`config.mk`:
```
export PLATFORM = ihp-sg13g2
export DESIGN_NAME = debug_run_ctrl
export DESIGN_NICKNAME = d
export VERILOG_FILES = /design/src/rtl/debug_run_ctrl.sv
export SDC_FILE = /design/constraint.sdc
export NUM_CORES = 1
export LEC_CHECK = 0
export BUFFER_PORTS_ARGS = -buffer_cell sg13g2_buf_2
export CAP_MARGIN = 10
export CORE_MARGIN = 18
export CORE_UTILIZATION = 56
export CTS_CLUSTER_SIZE = 5
export DETAILED_ROUTE_END_ITERATION = 12
export PLACE_DENSITY = 0.85
export SYNTH_ARGS = -nofsm -noshare
export SYNTH_HDL_FRONTEND = slang
export SYNTH_SLANG_ARGS = --single-unit
```
`constraint.sdc`:
```
create_clock -name i_clk -period 1.7 [get_ports i_clk]
set_input_delay 0 -clock i_clk [delete_from_list [all_inputs] [get_ports i_clk]]
set_output_delay 0 -clock i_clk [all_outputs]
set_load 0.01 [all_outputs]
```
`src/rtl/debug_run_ctrl.sv`:
```
// debug_run_ctrl: run/step/halt sequencer for the debug-mode MIPS pipeline.
// Owns the pipeline advance enable and the instruction-RAM load select,
// executes debug commands from the SPI slave and drains the pipeline after
// the HALT word reaches IF/ID.
// Optional feature: define DEBUG_BREAKPOINT_EN to build the PC breakpoint.
//
// state  | meaning
// -------+--------------------------------------------------------------
// IDLE   | nothing running, program may or may not be resident
// LOAD   | SPI owns instruction RAM, pipeline frozen
// RUN    | free run, enable high every cycle
// STEP   | enable high for a counted number of cycles
// PAUSED | pipeline frozen, waiting for resume
// DRAIN  | HALT seen at IF/ID, flushing the pipeline for DRAIN_CYCLES
// DONE   | program finished

module debug_run_ctrl #(
    parameter int unsigned NB_BITS = 32,
    parameter logic [NB_BITS-1:0] HALT_WORD = 32'hFFFF_FFFF,
    parameter int unsigned DRAIN_CYCLES = 4
) (
    input  logic               i_clk,
    input  logic               i_rst,
    input  logic [2:0]         i_cmd,
    input  logic               i_cmd_valid,
    input  logic [NB_BITS-1:0] i_cmd_arg,
    input  logic [NB_BITS-1:0] i_pc,
    input  logic [NB_BITS-1:0] i_if_id_instr,
    output logic               o_debug_enb,
    output logic               o_cs_debug,
    output logic               o_done,
    output logic [2:0]         o_state,
    output logic [NB_BITS-1:0] o_run_cycles,
    output logic               o_cmd_err
);

    typedef enum logic [2:0] {
        ST_IDLE   = 3'd0,
        ST_LOAD   = 3'd1,
        ST_RUN    = 3'd2,
        ST_STEP   = 3'd3,
        ST_PAUSED = 3'd4,
        ST_DRAIN  = 3'd5,
        ST_DONE   = 3'd6
    } state_t;

    localparam logic [2:0] CMD_NOP    = 3'd0;
    localparam logic [2:0] CMD_LOAD   = 3'd1;
    localparam logic [2:0] CMD_RUN    = 3'd2;
    localparam logic [2:0] CMD_STEP   = 3'd3;
    localparam logic [2:0] CMD_PAUSE  = 3'd4;
    localparam logic [2:0] CMD_SET_BP = 3'd5;
    localparam logic [2:0] CMD_CLR_BP = 3'd6;
    localparam logic [2:0] CMD_ABORT  = 3'd7;

    localparam logic [NB_BITS-1:0] ONE_W      = {{(NB_BITS-1){1'b0}}, 1'b1};
    localparam logic [NB_BITS-1:0] ALL_ONES_W = {NB_BITS{1'b1}};
    localparam logic [3:0]         DRAIN_LOAD = 4'(DRAIN_CYCLES);

`ifdef DEBUG_BREAKPOINT_EN
    localparam bit BP_EN = 1'b1;
`else
    localparam bit BP_EN = 1'b0;
`endif

    state_t             state;
    state_t             next_state;
    state_t             cmd_target;
    logic               cmd_legal;
    logic               cmd_go;
    logic               cmd_hit;
    logic               abort_req;
    logic               halt_det;
    logic               bp_hit;
    logic [NB_BITS-1:0] step_cnt;
    logic [NB_BITS-1:0] step_cnt_nxt;
    logic [3:0]         drain_cnt;
    logic [3:0]         drain_cnt_nxt;
    logic [NB_BITS-1:0] run_cycles;

    assign o_state      = state;
    assign o_run_cycles = run_cycles;

    // Command legality table: which commands are accepted here and where they lead.
    always_comb begin
        cmd_legal  = 1'b0;
        cmd_go     = 1'b0;
        cmd_target = state;
        case (i_cmd)
            CMD_NOP: cmd_legal = 1'b1;
            CMD_ABORT: begin
                cmd_legal  = 1'b1;
                cmd_go     = 1'b1;
                cmd_target = ST_IDLE;
            end
            CMD_SET_BP, CMD_CLR_BP: cmd_legal = BP_EN;
            CMD_LOAD: begin
                if (state inside {ST_IDLE, ST_PAUSED, ST_DONE}) begin
                    cmd_legal  = 1'b1;
                    cmd_go     = 1'b1;
                    cmd_target = ST_LOAD;
                end
            end
            CMD_RUN: begin
                if (state inside {ST_IDLE, ST_LOAD, ST_PAUSED}) begin
                    cmd_legal  = 1'b1;
                    cmd_go     = 1'b1;
                    cmd_target = ST_RUN;
                end
            end
            CMD_STEP: begin
                if (state inside {ST_IDLE, ST_LOAD, ST_PAUSED}) begin
                    cmd_legal  = 1'b1;
                    cmd_go     = 1'b1;
                    cmd_target = ST_STEP;
                end
            end
            CMD_PAUSE: begin
                if (state inside {ST_RUN, ST_STEP}) begin
                    cmd_legal  = 1'b1;
                    cmd_go     = 1'b1;
                    cmd_target = ST_PAUSED;
                end else if (state == ST_DRAIN) begin
                    // the drain must complete; pause is swallowed silently
                    cmd_legal = 1'b1;
                end
            end
            default: cmd_legal = 1'b0;
        endcase
    end

    assign cmd_hit   = i_cmd_valid && cmd_legal && cmd_go;
    assign abort_req = i_cmd_valid && (i_cmd == CMD_ABORT);
    assign halt_det  = o_debug_enb && (state inside {ST_RUN, ST_STEP})
                       && (i_if_id_instr == HALT_WORD);

    // Next state and timer loads; abort beats halt, halt beats everything else.
    always_comb begin
        next_state    = state;
        step_cnt_nxt  = step_cnt;
        drain_cnt_nxt = drain_cnt;
        if (abort_req) begin
            next_state = ST_IDLE;
        end else if (halt_det) begin
            next_state    = ST_DRAIN;
            drain_cnt_nxt = DRAIN_LOAD;
        end else if (cmd_hit) begin
            next_state = cmd_target;
            if (cmd_target == ST_STEP) begin
                step_cnt_nxt = (i_cmd_arg == '0) ? ONE_W : i_cmd_arg;
            end
        end else begin
            case (state)
                ST_RUN: begin
                    if (bp_hit) next_state = ST_PAUSED;
                end
                ST_STEP: begin
                    step_cnt_nxt = step_cnt - ONE_W;
                    if (step_cnt == ONE_W) next_state = ST_PAUSED;
                end
                ST_DRAIN: begin
                    drain_cnt_nxt = drain_cnt - 4'd1;
                    if (drain_cnt == 4'd1) next_state = ST_DONE;
                end
                default: next_state = state;
            endcase
        end
    end

    // State register, timers and registered outputs derived from the next state.
    always_ff @(posedge i_clk) begin
        if (i_rst) begin
            state        <= ST_IDLE;
            step_cnt     <= '0;
            drain_cnt    <= '0;
            run_cycles   <= '0;
            o_debug_enb  <= 1'b0;
            o_cs_debug   <= 1'b0;
            o_done       <= 1'b0;
            o_cmd_err    <= 1'b0;
        end else begin
            state       <= next_state;
            step_cnt    <= step_cnt_nxt;
            drain_cnt   <= drain_cnt_nxt;
            o_debug_enb <= next_state inside {ST_RUN, ST_STEP, ST_DRAIN};
            o_cs_debug  <= (next_state == ST_LOAD);
            o_done      <= (next_state == ST_DONE);
            o_cmd_err   <= i_cmd_valid && !cmd_legal;
            if (next_state == ST_LOAD && state != ST_LOAD) begin
                run_cycles <= '0;
            end else if (o_debug_enb && run_cycles != ALL_ONES_W) begin
                run_cycles <= run_cycles + ONE_W;
            end
        end
    end

`ifdef DEBUG_BREAKPOINT_EN
    logic [NB_BITS-1:0] bp_addr;
    logic               bp_valid;
    logic               bp_skip;

    // Breakpoint register; bp_skip lets the first enabled cycle after a resume
    // execute past the address that caused the pause.
    always_ff @(posedge i_clk) begin
        if (i_rst) begin
            bp_addr  <= '0;
            bp_valid <= 1'b0;
            bp_skip  <= 1'b0;
        end else begin
            if (i_cmd_valid && i_cmd == CMD_SET_BP) begin
                bp_addr  <= i_cmd_arg;
                bp_valid <= 1'b1;
            end else if (i_cmd_valid && i_cmd == CMD_CLR_BP) begin
                bp_valid <= 1'b0;
            end
            if (state == ST_PAUSED && (next_state == ST_RUN || next_state == ST_STEP)) begin
                bp_skip <= 1'b1;
            end else if (o_debug_enb) begin
                bp_skip <= 1'b0;
            end
        end
    end

    assign bp_hit = (state == ST_RUN) && bp_valid && !bp_skip && (i_pc == bp_addr);
`else
    logic unused_pc;
    assign unused_pc = ^i_pc;
    assign bp_hit    = 1'b0;
`endif

endmodule

```
**Word level (Yosys, flattened, before mapping)**

Index checks and enable logic that the tools add are counted.

- Word-level logic and storage cells: 88
- Register bits after elaboration: 75
- Output and inout bits: 39

- Add/sub/neg operators: 3
- Multiplexer cells: 25
- Reduce and logical (&&, ||, !) cells: 24
- Bitwise logic cells: 2
- Eq/ne operators: 26

Operators by type and width:

| cell | count |
|---|---|
| 2-to-1 mux 32 bit | 4 |
| adder 32 x 1 -> 32 bit (second input constant) | 1 |
| == test 32 x 1 -> 1 bit (second input constant) | 1 |
| == test 32 bit (second input constant) | 1 |
| zero test 32 bit | 1 |
| inequality test 32 bit (second input constant) | 1 |
| subtractor 32 x 1 -> 32 bit (second input constant) | 1 |
| == test 3 bit (second input constant) | 9 |
| 2-to-1 mux 3 bit | 9 |
| == test 3 x 2 -> 1 bit (second input constant) | 7 |
| one-hot mux 3 bit (5 select lines) | 1 |
| 2-to-1 mux 4 bit | 3 |
| == test 3 x 1 -> 1 bit (second input constant) | 3 |
| nonzero test 3 bit | 3 |
| logical AND 1 bit | 8 |
| OR reduction 2 bit | 4 |
| zero test 3 bit | 2 |
| one-hot mux 3 bit (2 select lines) | 1 |
| nonzero test 2 bit | 3 |
| 2-to-1 mux 1 bit | 5 |
| one-hot mux 1 bit (5 select lines) | 1 |
| == test 4 x 1 -> 1 bit (second input constant) | 1 |
| inequality test 2 x 1 -> 1 bit (second input constant) | 2 |
| one-hot mux 1 bit (4 select lines) | 1 |
| other kinds (6) | 7 |

**Depth between registers and ports, before layout**

Gate-level depths: netlist (run 1).

- Word-level depth: 12
- Gate-level depth with buffers: 13
- Mapped depth without buffers: 7

**Worst setup path after synthesis (run 1)**

OpenSTA, ideal clock, no wires.

- Path type: register to register
- Start: register state[2] (netlist: o_state[2])
- End: register run_cycles[7] (netlist: o_run_cycles[7])
- Slack: 166 ps
- Arrival time: 1402 ps
- Buffers on the path: 5
- Required time: 1568 ps
- Cell stages (with the launch flop): 13
- Cell sequence: dfrbpq_1 -> buf_4 -> nand2b_2 -> nor2_1 -> a221oi_1 -> buf_4 -> nand2b_2 -> buf_8 -> nand3_1 -> a221oi_1 -> buf_4 -> buf_8 -> a221oi_1

- Longest elaborated chain between the ends: 12
- Elaborated cells between the ends (all ways): 36

RTL lines:

| element | RTL line | source |
|---|---|---|
| start, declared | 66 | `state_t state;` |
| start signal, assigned | 182 | `state <= next_state;` |
| == test 3 x 1 -> 1 bit, or another cell as far along | 105, 112 |  |
| nonzero test 3 bit, or another cell as far along | 105, 112 |  |
| 2-to-1 mux 1 bit, on equally long branches | -- |  |
| one-hot mux 1 bit (5 select lines) | 89 | `case (i_cmd)` |
| logical AND 1 bit (2 in series) | 132 | `assign cmd_hit = i_cmd_valid && cmd_legal && cmd_go;` |
| 2-to-1 mux 3 bit | 147 | `end else if (cmd_hit) begin` |
| 2-to-1 mux 3 bit | 144 | `end else if (halt_det) begin` |
| 2-to-1 mux 3 bit | 142 | `if (abort_req) begin` |
| == test 3 x 1 -> 1 bit | 189 | `if (next_state == ST_LOAD && state != ST_LOAD) begin` |
| logical AND 1 bit * | 189 |  |
| OR reduction 2 bit (no source line) * | -- |  |
| end signal, assigned | 192 | `run_cycles <= run_cycles + ONE_W;` |
| end, declared | 79 | `logic [NB_BITS-1:0] run_cycles;` |

Mark *: on every way between the ends. The rest lies on a longest branch, timed or not.
A chain may end at the register's enable or synchronous reset.

**Worst setup path after layout (run 1)**

- Start: register step_cnt[27]
- End: register run_cycles[7] (netlist: o_run_cycles[7])

- Longest elaborated chain between the ends: 9

RTL lines:

| element | RTL line | source |
|---|---|---|
| start, declared | 75 | `logic [NB_BITS-1:0] step_cnt;` |
| start signal, assigned | 183 | `step_cnt <= step_cnt_nxt;` |
| == test 32 x 1 -> 1 bit | 159 | `if (step_cnt == ONE_W) next_state = ST_PAUSED;` |
| 2-to-1 mux 3 bit | 159 |  |
| one-hot mux 3 bit (2 select lines) | 153 | `case (state)` |
| 2-to-1 mux 3 bit | 147 |  |
| 2-to-1 mux 3 bit | 144 |  |
| 2-to-1 mux 3 bit | 142 |  |
| == test 3 x 1 -> 1 bit | 189 |  |
| logical AND 1 bit | 189 |  |
| OR reduction 2 bit (no source line) | -- |  |

No other way between the ends.

==> impl_metrics.py, run 1 <==
metrics = {
    "drt": {
        "vias_per_cell": 6.540,
        "drc": 0,
        "via_count": 6246,
        "wl_mm": 24.79,
        "dr.pass1.iters": 5,
        "drt_iter0_drc": 702,
        "wl_per_cell_um": 25.95,
        "ant_nets": 0,
    },
    "logic_synthesis": {
        "synth_comb_area_leader": "simple AND/OR/NAND/NOR gates",
        "ys_warn_count": 1,
        "synth-seq-area-share_pct": 38.18,
        "synth_compound_area_share_pct": 17.65,
        "yosysTopAreaCell": "dfrbpq_1",
        "avgSynthCellArea_um2": 14.90,
        "yosys_register_bits": 75,
        "synth_top_area_share_pct": 38.18,
        "synthTopCellsByCount": "o21ai_1 (83), dfrbpq_1 (75), a21oi_1 (61)",
        "syn-cell-area_um2": 9624,
        "syn_inst": 646,
        "synthXorXnorAreaFrac_pct": 2.715,
        "yosysUniqueCellTypes": 36,
        "yosys.area_share.simple_pct": 27.51,
        "synth.most_common_cell": "o21ai_1",
        "synth_ff_type": "dfrbpq_1",
        "synthMuxAreaShare_pct": 6.033,
        "synth_area_leaders": "dfrbpq_1 (38%), o21ai_1 (7.8%), mux2_1 (6.0%), a21oi_1 (5.8%), nand3_1 (3.7%)",
    },
    "placement": {
        "dp_cells": 876,
        "gp_congestion": 0.5440,
        "portBuffers": 108,
        "dp_hpwl_mm": 17.72,
    },
    "clock_network": {
        "cts_sinks": 75,
        "cts_tree": "done",
        "cts_made_buffers": 17,
        "cts-root-buf": "buf_4",
        "h-tree-depth": 4,
        "clk_pin_slew_ps": 40,
        "insertion_delay_ps": 340,
        "clockBufferDepth": 2,
    },
    "status": {
        "outcome": "finished with violations",
        "violations": "fanout limit, setup timing",
    },
    "finish": {
        "utilization_pct": 75.97,
        "nets": 1054,
        "synthToLayoutAreaGrowth_pct": 32.47,
        "n_fill_cell": 693,
        "drive_gt1_share_pct": 20.52,
        "regArea_um2": 3683,
        "stdcell_count": 955,
        "multi_input_area_um2": 5278,
        "n_antenna_cell": 0,
    },
    "timing": {
        "relSlewSlack_pct": 86.12,
        "setup_tns_ps": -1162,
        "layout_setup_ws_ps": -72.32,
        "final.period_utilization_pct": 104.3,
        "rsz0062_at_grt": "yes",
        "drv_fanout": 1,
        "hold_viol_final": 0,
        "tightestPinTransition_ps": 348.0,
        "slew_violations": 0,
        "setup_violations": 26,
        "period_needed_ps": 1772,
        "skew_ps": 8.265,
        "clock.fmax_mhz": 564.2,
    },
    "critical_path": {
        "cp.required_ps": 1910,
        "critPathMaxStageDelay_ps": 220,
        "crit_type": "reg2reg",
        "worstPathMaxFanout": 8,
        "cp_cell_sequence": "or4_1 > or3_1 > or3_1 > o21ai_1 > o21ai_1 > a221oi_1 > buf_8 > buf_2 > a221oi_1",
        "worst_setup_path_start_kind": "flop",
        "arrival_ps": 1980,
        "startpoint": "step_cnt[27]$_SDFFE_PP0P_",
        "end_kind": "flop",
        "reg2reg_from": "step_cnt[27]$_SDFFE_PP0P_",
        "crit_path_top_delay_cell": "or4_1",
    },
    "pwr": {
        "power_frac_seq_pct": 55.5,
        "combPwrFrac_pct": 16.9,
        "power_mw": 4.369,
        "power.internal_mw": 3.485,
        "switchingPower_mw": 0.8838,
        "p_leak_nw": 349.1,
        "ir_drop_uv": 5849,
        "cellPowerDensity_nw_per_um2": 342.7,
        "switching_share_pct": 20.23,
        "clkPwrFrac_pct": 27.7,
    },
    "global_route": {
        "grt_pass1_vias": 5714,
        "grt_max_degree": 17,
        "grt_pass1_wl_mm": 36.81,
        "antenna_found_initial": 0,
        "gr-total-overflow": 0,
        "grtUsageTotal_pct": 11.25,
    },
    "floorplan": {
        "core-area_um2": 16780,
        "well_tap_count": 0,
        "start_util_pct": 57.35,
        "die_w_um": 167.1,
        "pin_count": 141,
        "fp-row-count": 34,
        "die_h_um": 167.1,
        "die-area_um2": 27920,
    },
    "worst_hold_path": {
        "hp-class": "in2reg",
        "hold_start": "i_cmd_arg[14]",
    },
    "job": {
        "drv_cap": 0,
    },
}
-- metal layers --
layer	GRT usage [%]	wire length (µm)
Metal3	14.41	8977
Metal5	0	14
Metal4	1.109	2612
Metal2	31.88	13180
-- per-stage QoR --
| stage | setup WS, ps | hold WS (ps) | cell area (µm²) |
|---|---|---|---|
| 2_1_floorplan | 166.2 | 63.21 | 10160 |
| 3_3_place_gp | 21.95 | 222.8 | 11370 |
| 3_5_place_dp | -97.27 | 219.3 | 11370 |
| 4_1_cts | 0.01088 | 12.89 | 12410 |
| 5_1_grt | -120.6 | 5.008 | 12750 |
| 6_report | -72.32 | 31.91 | 12750 |
-- power groups by stage --
stage | Sequential (mW) | Combinational [mW] | Clock, mW
after global placement | 2.45 | 0.585 | 0
after global routing | 2.42 | 0.792 | 1.29
after floorplan | 2.45 | 0.438 | 0
after CTS | 2.42 | 0.668 | 1.21
final | 2.42 | 0.738 | 1.21
after detailed placement | 2.45 | 0.609 | 0
-- sequential cells by signal, indices dropped and copies added (netlist names) --
name	cells
step_cnt	32
o_done	1
o_run_cycles	32
o_state	3
drain_cnt	4
o_cmd_err	1
o_cs_debug	1
o_debug_enb	1
-- critical path, delay by kind of cell (launching register included) --
kind / cells / cell delay (ps)
simple gates: 3 / 620
flops: 1 / 180
buf+inv: 2 / 270
compound gates: 4 / 570
-- cell families (layout without fill, tap and decap cells) --
| group | after synthesis | in the layout |
|---|---|---|
| AOI/OAI and AO/OA | 172 | 172 |
| xor gates and xnor gates | 18 | 18 |
| buffers and inverters | 77 | 312 |
| DFF | 75 | 75 |
| muxes | 32 | 32 |
| other | 1 | 75 |
| and+or+nand+nor | 271 | 271 |
-- path summary, 6_finish.rpt --
| check | to | slack, ps | cells after the start |
|---|---|---|---|
| hold / removal | step_cnt[14]$_SDFFE_PP0P_ | 30 | 4 |
| setup reg to reg | o_run_cycles[7]$_SDFFE_PP0P_ | -70 | 9 |
| setup / recovery | o_run_cycles[7]$_SDFFE_PP0P_ | -70 | 9 |
| hold reg to reg | step_cnt[31]$_SDFFE_PP0P_ | 320 | 2 |
-- cell usage in the layout (no fill, tap or decap), types with 25 or more instances in the layout --
cell and count:
a21oi_1 56, buf_1 88, buf_2 133, dfrbpq_1 70, dlygate4sd3_1 32, inv_1 25, mux2_1 31, nand2_1 42
nand3_1 39, nand4_1 25, nor2_1 37, nor3_1 26, o21ai_1 83, tiehi 75
-- cell type report --
| class | count | area share (%) |
|---|---|---|
| Clock buffer | 17 | 3.074 |
| Clock inverter | 5 | 0.2135 |
| Inverter | 21 | 0.9109 |
| Multi-Input combinational cell | 493 | 41.40 |
| Sequential cell | 75 | 28.89 |
| Tie cell | 75 | 4.270 |
| Timing Repair Buffer | 269 | 21.24 |
-- repair_timing --
| action | in CTS | in global routing |
|---|---|---|
| resized for setup | 7 | 46 |
| pin swaps | 8 | 24 |
| hold buffers | 32 | 0 |
| setup buffers | 11 | 15 |
| hold endpoints to repair | 32 | 0 |
| endpoints found under the setup margin | 46 | 68 |
Power figures use the tool's default switching activity.
==> run 2: changes to the inputs <==
--- a/config.mk
+++ b/config.mk
@@ -12,6 +12,7 @@
 export CTS_CLUSTER_SIZE = 5
 export DETAILED_ROUTE_END_ITERATION = 12
 export PLACE_DENSITY = 0.85
+export SKIP_CTS_REPAIR_TIMING = 1
 export SYNTH_ARGS = -nofsm -noshare
 export SYNTH_HDL_FRONTEND = slang
 export SYNTH_SLANG_ARGS = --single-unit
==> constraint.sdc (replaced) <==
create_clock -name i_clk -period 1.7 [get_ports i_clk]
set_input_delay 0.17 -clock i_clk [delete_from_list [all_inputs] [get_ports i_clk]]
set_output_delay 0.17 -clock i_clk [all_outputs]
set_load 0.01 [all_outputs]
==> impl_metrics.py, run 2 (synthesis results as in run 1) <==
metrics = {
    "finish": {
        "final_cell_mix": "buf_2 (131), buf_1 (99), o21ai_1 (83)",
        "drive_gt1_share_pct": 22.63,
        "multi_input_area_um2": 5343,
        "synthToLayoutAreaGrowth_pct": 30.03,
        "nets": 1036,
        "stdcell_count": 937,
        "n_antenna_cell": 0,
        "utilization_pct": 74.58,
        "regArea_um2": 3683,
        "n_fill_cell": 722,
        "final_common_cell": "buf_2",
    },
    "drt": {
        "metal4_length_mm": 1.913,
        "via_count": 6043,
        "drc": 0,
        "wl_metal3_mm": 8.511,
        "dr.pass1.iters": 5,
        "wl_per_cell_um": 25.43,
        "wl_mm": 23.82,
        "wl_metal2_mm": 13.38,
        "vias_per_cell": 6.449,
        "ant_nets": 0,
        "drt_iter0_drc": 535,
    },
    "critical_path": {
        "arrival_ps": 1950,
        "worst_setup_path_start_kind": "flop",
        "crit_type": "reg2reg",
        "cp_cell_sequence": "or4_1 > or3_1 > nor4_2 > a221oi_1 > a221oi_1 > a221oi_1 > buf_2 > buf_8 > a221oi_1",
        "cp.required_ps": 1880,
        "critPathMostFrequentCell": "a221oi_1",
        "end_kind": "flop",
        "critPathMaxStageDelay_ps": 250,
        "crit_path_top_delay_cell": "or4_1",
        "worstPathMaxFanout": 8,
    },
    "clock_network": {
        "insertion_delay_ps": 330,
        "clk_pin_slew_ps": 40,
        "clockBufferDepth": 2,
        "h-tree-depth": 4,
        "cts_tree": "done",
        "cts_sinks": 75,
        "cts-root-buf": "buf_4",
        "cts_made_buffers": 17,
    },
    "floorplan": {
        "pin_count": 141,
        "die_w_um": 167.1,
        "die_h_um": 167.1,
        "start_util_pct": 57.35,
        "well_tap_count": 0,
        "die-area_um2": 27920,
        "core-area_um2": 16780,
        "fp-row-count": 34,
    },
    "timing": {
        "period_needed_ps": 1767,
        "clock.fmax_mhz": 566.0,
        "drv_fanout": 1,
        "skew_ps": 7.862,
        "rsz0062_at_grt": "yes",
        "hold_viol_final": 0,
        "layout_setup_ws_ps": -66.65,
        "setup_tns_ps": -709.2,
        "setup_violations": 23,
        "final.period_utilization_pct": 103.9,
        "hold_ws_ps": 38.46,
        "relSlewSlack_pct": 86.99,
        "tightestPinTransition_ps": 326.1,
        "slew_violations": 0,
    },
    "global_route": {
        "grt_pass1_vias": 5549,
        "grt_max_degree": 17,
        "grt_pass1_wl_mm": 35.84,
        "antenna_found_initial": 0,
        "grtUsageTotal_pct": 10.82,
        "gr-total-overflow": 0,
    },
    "pwr": {
        "cellPowerDensity_nw_per_um2": 348.6,
        "ir_drop_uv": 7790,
        "p_leak_nw": 357.3,
    },
    "placement": {
        "dp_cells": 878,
        "gp_congestion": 0.5412,
        "dp_hpwl_mm": 18.07,
        "portBuffers": 108,
    },
    "job": {
        "drv_cap": 0,
    },
    "worst_hold_path": {
        "hp-class": "in2reg",
    },
    "status": {
        "outcome": "finished with violations",
        "violations": "fanout limit, setup timing",
    },
}
## run 2: worst max-delay path: cells and delay by family (launching register included)
family          cells  cell delay [ps]
buf+inv             2              220
compound gates      4              610
simple gates        3              610
flops               1              180
## run 2: power breakdown
group / switching (mW) / internal [mW]
combinational: 0.380 / 0.349
sequential: 0.0110 / 2.41
clock: 0.492 / 0.717
## run 2: layer usage
layer   share of wire (%)  track usage (%)  vias to the layer above
Metal5              0.088                0                        -
Metal4                8.0           0.7015                       10
Metal3                 36            13.65                      344
Metal2                 56            31.31                     2757
Metal1                  -                -                     2932
## run 2: cell type report
cell class              instances  share of cell area (%)
multi-input cells             493                   42.70
repair buffers                251                   19.24
clock inverters                 5                  0.2175
clock buffers                  17                   3.132
tie cells                      75                   4.350
inverters                      21                  0.9279
flip-flops and latches         75                   29.43
## run 2: per-stage QoR
step	area [µm²]	power (mW)	worst slack (ps)
finish	12510	4.363	-66.65
global route	12510	4.509	-127.2
CTS	11840	4.266	-68.36
detailed placement	11420	3.061	-56.63
global placement	11420	3.036	26.57
floorplan	10160	2.884	146.4
## run 2: final timing paths
| kind | endpoint | startpoint | slack (ps) | cells after the start |
|---|---|---|---|---|
| hold reg to reg | step_cnt[25]$_SDFFE_PP0P_ | step_cnt[25]$_SDFFE_PP0P_ | 310 | 2 |
| hold / removal | drain_cnt[1]$_SDFFE_PP0P_ | i_rst | 40 | 2 |
| setup reg to reg | o_run_cycles[5]$_SDFFE_PP0P_ | step_cnt[26]$_SDFFE_PP0P_ | -70 | 9 |
| setup / recovery | o_run_cycles[5]$_SDFFE_PP0P_ | step_cnt[26]$_SDFFE_PP0P_ | -70 | 9 |
